`src/rtl/spi_pkg.sv`:
```
// spi_pkg: shared types and constants for the SPI slave register file.
//   state_t        - frame state machine encoding
//   ADDR_MAP       - command addresses mapped to register entries 0..7
//   DEFAULT_TABLE  - reset contents, entry 0 in bits [63:56]
//   CMD_WR_BIT     - command byte bit selecting write (1) or read (0)
//   decode_addr()  - address lookup returning mapped flag and entry index
package spi_pkg;

    typedef enum logic [1:0] {
        ST_IDLE,
        ST_CMD,
        ST_DATA,
        ST_DONE
    } state_t;

    localparam int unsigned NUM_ENTRIES = 8;
    localparam int unsigned CMD_WR_BIT  = 7;

    localparam logic [6:0] ADDR_MAP [NUM_ENTRIES] = '{
        7'h1A, 7'h1B, 7'h1C, 7'h1D, 7'h2A, 7'h2B, 7'h2C, 7'h2D
    };

    localparam logic [63:0] DEFAULT_TABLE = 64'h41DC3B4E8CB505E5;

    typedef struct packed {
        logic       mapped;
        logic [2:0] idx;
    } decode_t;

    function automatic decode_t decode_addr(input logic [6:0] addr);
        decode_t d;
        d = '0;
        for (int unsigned i = 0; i < NUM_ENTRIES; i++) begin
            if (addr == ADDR_MAP[i]) begin
                d.mapped = 1'b1;
                d.idx    = 3'(i);
            end
        end
        return d;
    endfunction

endpackage

```
`src/rtl/spi_sync_edge.sv`:
```
// spi_sync_edge: 2-flop synchronizer with single-cycle edge detect.
//   clk, rst_n - system clock, asynchronous active-low reset
//   d          - asynchronous input pin
//   q          - synchronized level
//   rise, fall - one-clk pulses on synchronized rising/falling edges
module spi_sync_edge #(
    parameter logic RESET_VAL = 1'b0
) (
    input  logic clk,
    input  logic rst_n,
    input  logic d,
    output logic q,
    output logic rise,
    output logic fall
);

    logic meta;
    logic sync;
    logic prev;

    always_ff @(posedge clk or negedge rst_n) begin
        if (!rst_n) begin
            meta <= RESET_VAL;
            sync <= RESET_VAL;
            prev <= RESET_VAL;
        end else begin
            meta <= d;
            sync <= meta;
            prev <= sync;
        end
    end

    assign q    = sync;
    assign rise = sync & ~prev;
    assign fall = ~sync & prev;

endmodule

```
`src/rtl/spi_slave_regfile.sv`:
```
// spi_slave_regfile: CLK-oversampled SPI mode-0 slave with an 8x8 register file.
//   CLK, RST_N - system clock, asynchronous active-low reset
//   SCLK, MOSI, SS - SPI pins from the master (asynchronous to CLK)
//   MISO       - slave data out, 0 while not selected
//   WR_STROBE  - one-CLK pulse on a committed register write
//   WR_ADDR    - entry index of the last committed write
//   BUSY       - frame in progress
// Frame: command byte (bit 7 = write, bits [6:0] = address), then data byte.
// The data byte returns the addressed entry's current value on MISO.
module spi_slave_regfile
    import spi_pkg::*;
#(
    parameter logic        SS_ACTIVE_HIGH = 1'b1,
    parameter logic [63:0] RESET_TABLE    = DEFAULT_TABLE
) (
    input  logic       CLK,
    input  logic       RST_N,
    input  logic       SCLK,
    input  logic       MOSI,
    input  logic       SS,
    output logic       MISO,
    output logic       WR_STROBE,
    output logic [2:0] WR_ADDR,
    output logic       BUSY
);

    // Reset asserts immediately, releases on CLK.
    logic rst_meta;
    logic rst_n_int;

    always_ff @(posedge CLK or negedge RST_N) begin
        if (!RST_N) begin
            rst_meta  <= 1'b0;
            rst_n_int <= 1'b0;
        end else begin
            rst_meta  <= 1'b1;
            rst_n_int <= rst_meta;
        end
    end

    logic sclk_q, sclk_rise, sclk_fall;
    logic ss_q, ss_rise, ss_fall;
    logic mosi_q, mosi_rise, mosi_fall;

    spi_sync_edge #(.RESET_VAL(1'b0)) u_sync_sclk (
        .clk  (CLK),
        .rst_n(rst_n_int),
        .d    (SCLK),
        .q    (sclk_q),
        .rise (sclk_rise),
        .fall (sclk_fall)
    );

    spi_sync_edge #(.RESET_VAL(!SS_ACTIVE_HIGH)) u_sync_ss (
        .clk  (CLK),
        .rst_n(rst_n_int),
        .d    (SS),
        .q    (ss_q),
        .rise (ss_rise),
        .fall (ss_fall)
    );

    spi_sync_edge #(.RESET_VAL(1'b0)) u_sync_mosi (
        .clk  (CLK),
        .rst_n(rst_n_int),
        .d    (MOSI),
        .q    (mosi_q),
        .rise (mosi_rise),
        .fall (mosi_fall)
    );

    logic sel;
    logic ss_assert;
    logic sclk_level_unused;
    logic mosi_edges_unused;

    assign sel               = SS_ACTIVE_HIGH ? ss_q : ~ss_q;
    assign ss_assert         = SS_ACTIVE_HIGH ? ss_rise : ss_fall;
    assign sclk_level_unused = sclk_q;
    assign mosi_edges_unused = mosi_rise | mosi_fall;

    state_t     state_q, state_d;
    logic [2:0] bit_cnt;
    logic [7:0] rx_sr;
    logic [7:0] tx_sr;
    logic       wr_q;
    logic       mapped_q;
    logic [2:0] idx_q;
    logic [7:0] regs [NUM_ENTRIES];
    logic       miso_q;

    logic       byte_done;
    logic [7:0] rx_next;
    decode_t    dec;
    logic       commit;

    always_comb begin
        byte_done = sel && sclk_rise && (bit_cnt == 3'd7);
        rx_next   = {rx_sr[6:0], mosi_q};
        dec       = decode_addr(rx_next[6:0]);
        commit    = (state_q == ST_DATA) && byte_done && wr_q && mapped_q;

        state_d = state_q;
        unique case (state_q)
            ST_IDLE: if (ss_assert) state_d = ST_CMD;
            ST_CMD:  if (byte_done) state_d = ST_DATA;
            ST_DATA: if (byte_done) state_d = ST_DONE;
            ST_DONE: state_d = ST_DONE;
        endcase
        // Deselect overrides everything, including an edge in the same cycle.
        if (!sel) state_d = ST_IDLE;
    end

    always_ff @(posedge CLK or negedge rst_n_int) begin
        if (!rst_n_int) begin
            state_q <= ST_IDLE;
        end else begin
            state_q <= state_d;
        end
    end

    always_ff @(posedge CLK or negedge rst_n_int) begin
        if (!rst_n_int) begin
            bit_cnt   <= '0;
            rx_sr     <= '0;
            tx_sr     <= '0;
            wr_q      <= 1'b0;
            mapped_q  <= 1'b0;
            idx_q     <= '0;
            miso_q    <= 1'b0;
            WR_STROBE <= 1'b0;
            WR_ADDR   <= '0;
            for (int unsigned i = 0; i < NUM_ENTRIES; i++) begin
                regs[i] <= RESET_TABLE[63 - 8*i -: 8];
            end
        end else begin
            WR_STROBE <= commit;
            if (commit) begin
                regs[idx_q] <= rx_next;
                WR_ADDR     <= idx_q;
            end

            if (!sel) begin
                bit_cnt <= '0;
                miso_q  <= 1'b0;
            end else begin
                unique case (state_q)
                    ST_IDLE: begin
                        bit_cnt <= '0;
                        miso_q  <= 1'b0;
                    end
                    ST_CMD: begin
                        miso_q <= 1'b0;
                        if (sclk_rise) begin
                            rx_sr   <= rx_next;
                            bit_cnt <= bit_cnt + 3'd1;
                            if (bit_cnt == 3'd7) begin
                                wr_q     <= rx_next[CMD_WR_BIT];
                                mapped_q <= dec.mapped;
                                idx_q    <= dec.idx;
                                tx_sr    <= dec.mapped ? regs[dec.idx] : 8'h00;
                            end
                        end
                    end
                    ST_DATA: begin
                        if (sclk_rise) begin
                            rx_sr   <= rx_next;
                            bit_cnt <= bit_cnt + 3'd1;
                        end
                        if (sclk_fall) begin
                            miso_q <= tx_sr[7];
                            tx_sr  <= {tx_sr[6:0], 1'b0};
                        end
                    end
                    ST_DONE: begin
                        miso_q <= 1'b0;
                    end
                endcase
            end
        end
    end

    assign MISO = miso_q;
    assign BUSY = (state_q != ST_IDLE);

endmodule

```
`config.mk`:
```
export PLATFORM = asap7
export DESIGN_NAME = spi_slave_regfile
export DESIGN_NICKNAME = d
export VERILOG_FILES = /design/src/rtl/spi_pkg.sv /design/src/rtl/spi_sync_edge.sv /design/src/rtl/spi_slave_regfile.sv
export SDC_FILE = /design/constraint.sdc
export NUM_CORES = 1
export LEC_CHECK = 0
export BUFFER_PORTS_ARGS = -buffer_cell BUFx2_ASAP7_75t_R
export CAP_MARGIN = 0
export CORE_MARGIN = 1
export CORE_UTILIZATION = 63
export CORNER = TC
export DETAILED_ROUTE_END_ITERATION = 8
export GPL_TIMING_DRIVEN = 0
export PLACE_DENSITY = 0.82
export SLEW_MARGIN = 0
export SYNTH_ARGS = -nofsm -noshare
export SYNTH_HDL_FRONTEND = slang
export SYNTH_HIERARCHICAL = 1
export SYNTH_MINIMUM_KEEP_SIZE = 0
export SYNTH_SLANG_ARGS = --single-unit
```
`constraint.sdc`:
```
# times in ps, capacitances in fF
create_clock -name CLK -period 552 [get_ports CLK]
set_input_delay 110.4 -clock CLK [delete_from_list [all_inputs] [get_ports CLK]]
set_output_delay 110.4 -clock CLK [all_outputs]
set_load 5 [all_outputs]
```
==> results of run 1 <==
[stage by stage]
| stage | utilization (%) | std cells |
|---|---|---|
| finish | 73.78 | 721 |
| CTS | 73.78 | 721 |
| global placement | 71.55 | 703 |
| global route | 73.78 | 721 |
| detailed placement | 72.11 | 705 |
| floorplan | - | 613 |
[metal layers]
| layer | track usage, % | part of all wire, % | vias to the layer above | wire, microns |
|---|---|---|---|---|
| M7 | 0 | 0 | - | 0 |
| M6 | 0 | 0 | 0 | 0 |
| M5 | 2.237 | 1.6 | 0 | 23 |
| M4 | 3.412 | 14 | 21 | 206 |
| M3 | 20.93 | 50 | 353 | 725 |
| M2 | 26.47 | 34 | 2854 | 501 |
| M1 | - | - | 1862 | - |
[power breakdown]
| group | leakage, nW | switching [mW] | internal (mW) |
|---|---|---|---|
| Combinational | 52.7 | 0.0531 | 0.0311 |
| Sequential | 15.2 | 0.00653 | 0.136 |
| Clock | 2.60 | 0.0717 | 0.0635 |
[worst max-delay path: cells and delay by family (launching register included)]
family | cells | cell delay [ps]
compound gates | 1 | 23
buf+inv | 3 | 71
flops | 1 | 72
simple gates | 6 | 177
[registers in the layout, indices dropped and copies added (netlist names), 2 cells and up]
register and flops:
regs 64, state_q 2, rx_sr 7, bit_cnt 3
WR_ADDR 3, tx_sr 8, idx_q 3
[final timing paths]
kind / start / to / slack (ps)
hold / removal: RST_N / rst_n_int / 27
setup reg to reg: u_sync_sclk/q / regs[0] / 185
hold reg to reg: u_sync_mosi/meta / u_sync_mosi/q / 45
min in group CLK: MOSI / u_sync_mosi/meta / 38
max in group asynchronous: rst_n_int / regs[62] / 347
setup / recovery: u_sync_sclk/q / regs[0] / 185
[cell type report]
cell class              instances  area share [%]
well taps                      80           2.645
clock inverters                 2          0.2149
repair buffers                 12           1.554
multi-input cells             334           37.92
inverters                      37           2.033
clock buffers                  14           2.050
plain buffers                  33           3.686
tie cells                     105           5.207
flip-flops and latches        104           44.69
==> reports/qor.csv, run 1 <==
stage,metric,value,unit
timing,tightestPinTransition,146.3,ps
yosys,yosys_warnings,35,
placement,dp_slack,196.5,ps
cells_and_area,final_area,88.21,sq um
setup_path,rr_worst_depth,10,
setup_path,crit_chain,INVx4 -> AND2x4 -> NAND2x2 -> OR4x1 -> BUFx6f -> OR2x6 -> OR4x1 -> BUFx6f -> NAND2x1 -> OA21x2,
timing,min_period,367.2,ps
setup_path,path_class,flip-flop to flip-flop,
placement,post_dp_cell_area,86.21,sq um
clocking,numClockSinks,104,
timing,fin_crit_sh,66.52,%
min_path,hold_path_class,input pin to async pin,
placement,io_buffers,10,
route,avgRoutedWirePerCell,2.021,microns
global_route,grt_pass1_wl,2.406,mm
yosys,avgSynthCellArea,0.1525,sq um
yosys,netlist_area,78.06,sq um
cells_and_area,layout_common_cells,"TIEHIx1 (105), DFFASRHQNx1 (104), OA21x2 (71)",
die,core,119.6,sq um
cells_and_area,diodes,0,
placement,globalplace.congestion,0.5739,
clocking,clk_latency,68,ps
setup_path,max_stage_delay,72,ps
global_route,grt_pass1_vias,4668,
setup_path,cp_data_arrival_time,417,ps
clocking,cts_hold_buf,0,
setup_path,cp_max_fo,10,
placement,hpwl,1.071,mm
route,drcViolationCount,0,
setup_path,crit_slowest_cell,DFFASRHQNx1,
die,die_x,13.13,microns
cells_and_area,n_fill_cell,615,
clocking,cts_setup_buffers,0,
setup_path,worstSetupEndpointType,flip-flop,
pwr,p_total,0.3622,mW
die,die_area,172.4,sq um
route,wirelength,1.457,mm
yosys,synth_cells,512,
timing,setup_violations,0,
die,ios,11,
cells_and_area,multi_input_area,33.45,sq um
status,status,completed,
global_route,grtUsageTotal,10.76,%
cells_and_area,seqCellArea,39.42,sq um
cells_and_area,drive_above_1_share,30.11,%
route,ant_nets,0,
pwr,peakVddDrop,2.991,mV
global_route,overflow,0,
timing,tns,0,ps
pwr,p_leak,70.52,nW
clocking,htreeDepth,3,
route,first_pass_iters,4,
timing,fmax,2724,MHz
timing,grt_setup_unrepaired,false,
setup_path,crit_required,602,ps
global_route,grt_max_degree,39,
run,cap_violations,0,
timing,fin_skew,5.061,ps
timing,holdWs,26.62,ps
clocking,cts_tree,done,
setup_path,worstSetupStartpointType,flip-flop,
timing,finalHoldViolCount,0,
die,rows,40,
timing,slew-limit-headroom,54.28,%
cells_and_area,layout_commonest_cell,TIEHIx1,
cells_and_area,layout.nets,641,
route,vias,5090,
route,via_per_inst,7.060,
die,start_util,65.29,%
route,first_iter_violations,83,
clocking,cts.path.max_buffers,2,
clocking,cts_made_buffers,9,
clocking,clk_pin_slew_worst_paths,29,ps
die,die_h,13.13,microns
cells_and_area,areaGrowthSynthToFinish,13.00,%
timing,setup_slack,184.8,ps
clocking,cts_root_buf,BUFx4,
clocking,cts_resized,0,
pwr,p_per_area,4106,mW/mm^2
timing,drv_slew,0,
No activity file was read; power rests on OpenSTA's default activity.
==> run 2: changes to the inputs <==
==> constraint.sdc (replaced) <==
# times in ps, capacitances in fF
create_clock -name CLK -period 370 [get_ports CLK]
set_input_delay 74 -clock CLK [delete_from_list [all_inputs] [get_ports CLK]]
set_output_delay 74 -clock CLK [all_outputs]
set_load 5 [all_outputs]
==> reports/qor.csv, run 2 (synthesized netlist as in run 1, its figures left out) <==
stage,metric,value,unit
run,cap_violations,0,
setup_path,rr_worst_depth,10,
route,wl_m3,734,microns
setup_path,crit_chain,INVx4 -> AND2x4 -> NAND2x2 -> OR4x1 -> BUFx6f -> OR2x6 -> OR4x1 -> BUFx6f -> NAND2x1 -> OA21x2,
route,via_per_inst,7.025,
die,start_util,65.29,%
die,die_area,172.4,sq um
clocking,cts.path.max_buffers,2,
setup_path,crit_required,422,ps
die,core,119.6,sq um
status,status,completed,
setup_path,path_class,flip-flop to flip-flop,
cells_and_area,layout.nets,652,
clocking,numClockSinks,104,
cells_and_area,largest_register,regs,
route,vias,5142,
setup_path,cp_data_arrival_time,417,ps
timing,slew-limit-headroom,56.43,%
timing,setup_slack,4.706,ps
route,wl_m2,510,microns
die,rows,40,
timing,fmax,2738,MHz
clocking,cts_made_buffers,9,
clocking,htreeDepth,3,
cells_and_area,diodes,0,
pwr,peakVddDrop,5.168,mV
placement,globalplace.congestion,0.5735,
route,first_iter_violations,120,
setup_path,crit_family,simple AND/OR/NAND/NOR gates,
min_path,hold_path_class,input pin to async pin,
setup_path,max_stage_delay,72,ps
clocking,clk_pin_slew_worst_paths,31,ps
timing,fin_crit_sh,98.73,%
cells_and_area,layout_commonest_cell,TIEHIx1,
timing,fin_skew,5.391,ps
die,die_h,13.13,microns
placement,hpwl,1.053,mm
timing,min_period,365.3,ps
clocking,cts_tree,done,
placement,io_buffers,10,
cells_and_area,final_area,88.92,sq um
route,ant_nets,0,
route,first_pass_iters,4,
clocking,clk_latency,68,ps
setup_path,path_depth,10,
route,drcViolationCount,0,
cells_and_area,drive_above_1_share,31.60,%
setup_path,worstSetupStartpointType,flip-flop,
die,ios,11,
cells_and_area,layout_common_cells,"TIEHIx1 (105), DFFASRHQNx1 (104), OA21x2 (71)",
timing,tightestPinTransition,139.4,ps
cells_and_area,areaGrowthSynthToFinish,13.92,%
placement,post_dp_cell_area,86.21,sq um
timing,drv_slew,0,
timing,tns,0,ps
route,wirelength,1.453,mm
global_route,grt_pass1_wl,2.332,mm
global_route,grt_max_degree,40,
setup_path,cp_num_buf_inv,3,
clocking,cts_root_buf,BUFx4,
timing,grt_setup_unrepaired,false,
pwr,p_leak,71.96,nW
timing,setup_violations,0,
route,avgRoutedWirePerCell,1.985,microns
global_route,grtUsageTotal,10.39,%
die,die_x,13.13,microns
timing,finalHoldViolCount,0,
cells_and_area,reg_top3,"regs: 64 flops, tx_sr: 8 flops, rx_sr: 7 flops",
pwr,p_per_area,5910,mW/mm^2
cells_and_area,largest_reg_flops,64,
route,wl_m4,188,microns
placement,dp_slack,15.11,ps
setup_path,crit_slowest_cell,DFFASRHQNx1,
setup_path,cp_max_fo,10,
global_route,grt_pass1_vias,4601,
setup_path,worstSetupEndpointType,flip-flop,
global_route,overflow,0,
==> run 2: worst paths after layout <==
| path | start | end | slack [ps] |
|---|---|---|---|
| max in group asynchronous | rst_n_int | regs[62] | 171 |
| min reg2reg | u_sync_sclk/meta | u_sync_sclk/q | 44 |
| min in group CLK | SS | u_sync_ss/meta | 19 |
| min | RST_N | rst_n_int | 5 |
| max reg2reg | u_sync_sclk/q | regs[21] | 5 |
| max | u_sync_sclk/q | regs[21] | 5 |
==> run 2: area by class of cell <==
class | count | area [sq um]
clock inverters | 5 | 0.4520
multi-input cells | 334 | 33.46
fillers | 580 | 30.63
clock buffers | 11 | 1.327
well taps | 80 | 2.333
inverters | 37 | 1.808
flip-flops and latches | 104 | 39.42
tie cells | 105 | 4.593
repair buffers | 23 | 2.274
plain buffers | 33 | 3.251
==> run 2: timing repair <==
item                       4_1_cts  5_1_grt
setup buffers                    0        7
resized for setup                0        2
hold buffers                     1        3
hold endpoints to repair         2        3
setup endpoints to repair        0       19
==> run 2: where the power goes <==
group | leakage, nW | internal (mW) | total [mW] | switching, mW
Combinational | 54.6 | 0.0470 | 0.126 | 0.0789
Clock | 2.23 | 0.0739 | 0.187 | 0.113
Sequential | 15.2 | 0.203 | 0.213 | 0.0100
Total | 72.0 | 0.324 | 0.526 | 0.202
==> run 2: per-stage QoR <==
stage	utilization, %	cells	total power, mW	hold slack, ps
floorplan	-	613	0.3232	46.63
global placement	71.56	703	0.3391	47.05
detailed placement	72.11	705	0.3431	47.14
CTS	73.66	722	0.5243	1.281
global route	74.38	732	0.5414	0.9921
finish	74.38	732	0.5255	5.405
==> run 2: routing by layer <==
metal,global-route usage (%),vias to the layer above,share of wire [%]
M7,0,-,0
M6,0,0,0
M5,1.957,0,1.4
M4,2.621,24,13
M3,20.57,356,51
M2,25.98,2878,35
M1,-,1884,-
==> run 3: changes to the inputs <==
--- a/config.mk
+++ b/config.mk
@@ -5,14 +5,16 @@
 export SDC_FILE = /design/constraint.sdc
 export NUM_CORES = 1
 export LEC_CHECK = 0
+export ABC_CLOCK_PERIOD_IN_PS = 370
 export BUFFER_PORTS_ARGS = -buffer_cell BUFx2_ASAP7_75t_R
 export CAP_MARGIN = 0
 export CORE_MARGIN = 1
-export CORE_UTILIZATION = 63
+export CORE_UTILIZATION = 50
 export CORNER = TC
 export DETAILED_ROUTE_END_ITERATION = 8
 export GPL_TIMING_DRIVEN = 0
-export PLACE_DENSITY = 0.82
+export PLACE_DENSITY = 0.68
+export REMOVE_ABC_BUFFERS = 1
 export SLEW_MARGIN = 0
 export SYNTH_ARGS = -nofsm -noshare
 export SYNTH_HDL_FRONTEND = slang
==> reports/qor.csv, run 3 (synthesized netlist as in run 1, its figures left out) <==
stage,metric,value,unit
setup_path,path_class,flip-flop to flip-flop,
timing,fin_skew,5.549,ps
route,avgRoutedWirePerCell,2.071,microns
global_route,grtUsageTotal,8.735,%
cells_and_area,reg_top3,"regs: 64 flops, tx_sr: 8 flops, rx_sr: 7 flops",
setup_path,max_stage_delay,81,ps
die,die_area,210.1,sq um
setup_path,r2r_setup_slack,8,ps
pwr,p_per_area,5896,mW/mm^2
die,core,150.9,sq um
cells_and_area,layout_common_cells,"TIEHIx1 (105), DFFASRHQNx1 (104), OA21x2 (71)",
timing,slew-limit-headroom,55.80,%
run,cap_violations,0,
die,start_util,51.73,%
die,die_x,14.49,microns
min_path,hold_path_class,input pin to async pin,
global_route,overflow,0,
clocking,numClockSinks,104,
status,status,completed,
cells_and_area,drive_above_1_share,29.98,%
setup_path,crit_required,419,ps
placement,hpwl,957.1,microns
route,drcViolationCount,0,
route,first_pass_iters,3,
timing,fmax,2762,MHz
timing,tightestPinTransition,141.4,ps
clocking,cts_made_buffers,9,
timing,tns,0,ps
timing,grt_setup_unrepaired,false,
cells_and_area,layout.nets,627,
cells_and_area,layout_commonest_cell,TIEHIx1,
timing,finalHoldViolCount,0,
placement,io_buffers,10,
setup_path,worstSetupEndpointType,flip-flop,
global_route,grt_max_degree,40,
setup_path,crit_family,simple AND/OR/NAND/NOR gates,
route,ant_nets,0,
cells_and_area,n_fill_cell,804,
cells_and_area,largest_reg_flops,64,
timing,min_period,362.0,ps
placement,placedCellCount,684,
clocking,clk_pin_slew_worst_paths,30,ps
clocking,cts_root_buf,BUFx4,
pwr,peakVddDrop,2.223,mV
global_route,grt_pass1_wl,2.340,mm
timing,setup_violations,0,
cells_and_area,areaGrowthSynthToFinish,12.48,%
setup_path,crit_slowest_cell,DFFASRHQNx1,
clocking,cts.path.max_buffers,2,
clocking,clk_latency,68,ps
clocking,cts_tree,done,
setup_path,worstSetupStartpointType,flip-flop,
die,die_h,14.49,microns
setup_path,cp_data_arrival_time,411,ps
die,rows,45,
route,via_per_inst,7.000,
clocking,htreeDepth,3,
route,wirelength,1.485,mm
setup_path,crit_chain,INVx1 -> AND3x1 -> AND3x2 -> OA211x2 -> OR3x1 -> AO32x1,
timing,fin_crit_sh,97.84,%
route,vias,5019,
global_route,grt_pass1_vias,4579,
die,ios,11,
cells_and_area,largest_register,regs,
setup_path,cp_max_fo,14,
pwr,p_leak,67.74,nW
setup_path,cp_num_buf_inv,1,
placement,globalplace.congestion,0.5479,
cells_and_area,final_cells,717,
timing,drv_slew,0,
route,first_iter_violations,131,
cells_and_area,diodes,0,
==> run 3: per-layer routing <==
layer  share of wire (%)  track usage (%)  wire length [microns]  vias to the layer above
M1                     -                -                      -                     1840
M2                    39            21.63                    583                     2883
M5                   1.1            1.277                     16                        0
M7                     0                0                      0                        -
M6                     0                0                      0                        0
M3                    50            17.53                    740                      267
M4                   9.7            2.207                    144                       29
==> run 3: stage by stage <==
step / worst slack (ps) / util [%] / cell area [sq um] / hold WS, ps / power [mW]
after global routing: 0.06536 / 58.18 / 87.80 / 0.09606 / 0.5368
after global placement: -234.6 / 54.72 / 82.58 / 47.07 / 0.3326
after floorplan: -127.4 / - / 79.23 / 46.63 / 0.3149
after detailed placement: -89.18 / 55.48 / 83.72 / 48.04 / 0.3372
final: 7.979 / 58.18 / 87.80 / 5.235 / 0.5177
after CTS: -5.776 / 57.21 / 86.33 / 0.4886 / 0.5137
==> run 3: layout make-up <==
class / count / area, sq um / area share, %
Clock buffer: 13 / 1.341 / 1.528
Tap cell: 90 / 2.624 / 2.989
Multi-Input combinational cell: 336 / 34.29 / 39.06
Timing Repair Buffer: 29 / 3.237 / 3.686
Sequential cell: 104 / 39.42 / 44.90
Clock inverter: 3 / 0.4957 / 0.5646
Tie cell: 105 / 4.593 / 5.231
Inverter: 37 / 1.793 / 2.043
==> run 3: worst paths after layout <==
path                                   from                to  depth (start not counted)
setup / recovery                   rx_sr[2]          tx_sr[0]                          6
hold / removal                        RST_N         rst_n_int                          2
setup reg to reg                   rx_sr[2]          tx_sr[0]                          6
min in group CLK                       MOSI  u_sync_mosi/meta                          2
hold reg to reg            u_sync_mosi/meta     u_sync_mosi/q                          1
max in group asynchronous         rst_n_int          regs[54]                          2
==> run 3: what timing repair did <==
action                                 4_1_cts  5_1_grt
setup endpoints to repair                   61       55
endpoints found under the hold margin        2        3
setup buffers                                4        7
cloned                                       0        2
resized for setup                            8        4
hold buffers                                 1        3
pin swaps                                    6        7
==> run 3: report_power, final <==
part,switching (mW),internal [mW]
registers,0.0161,0.203
clock network,0.108,0.0678
logic,0.0776,0.0445
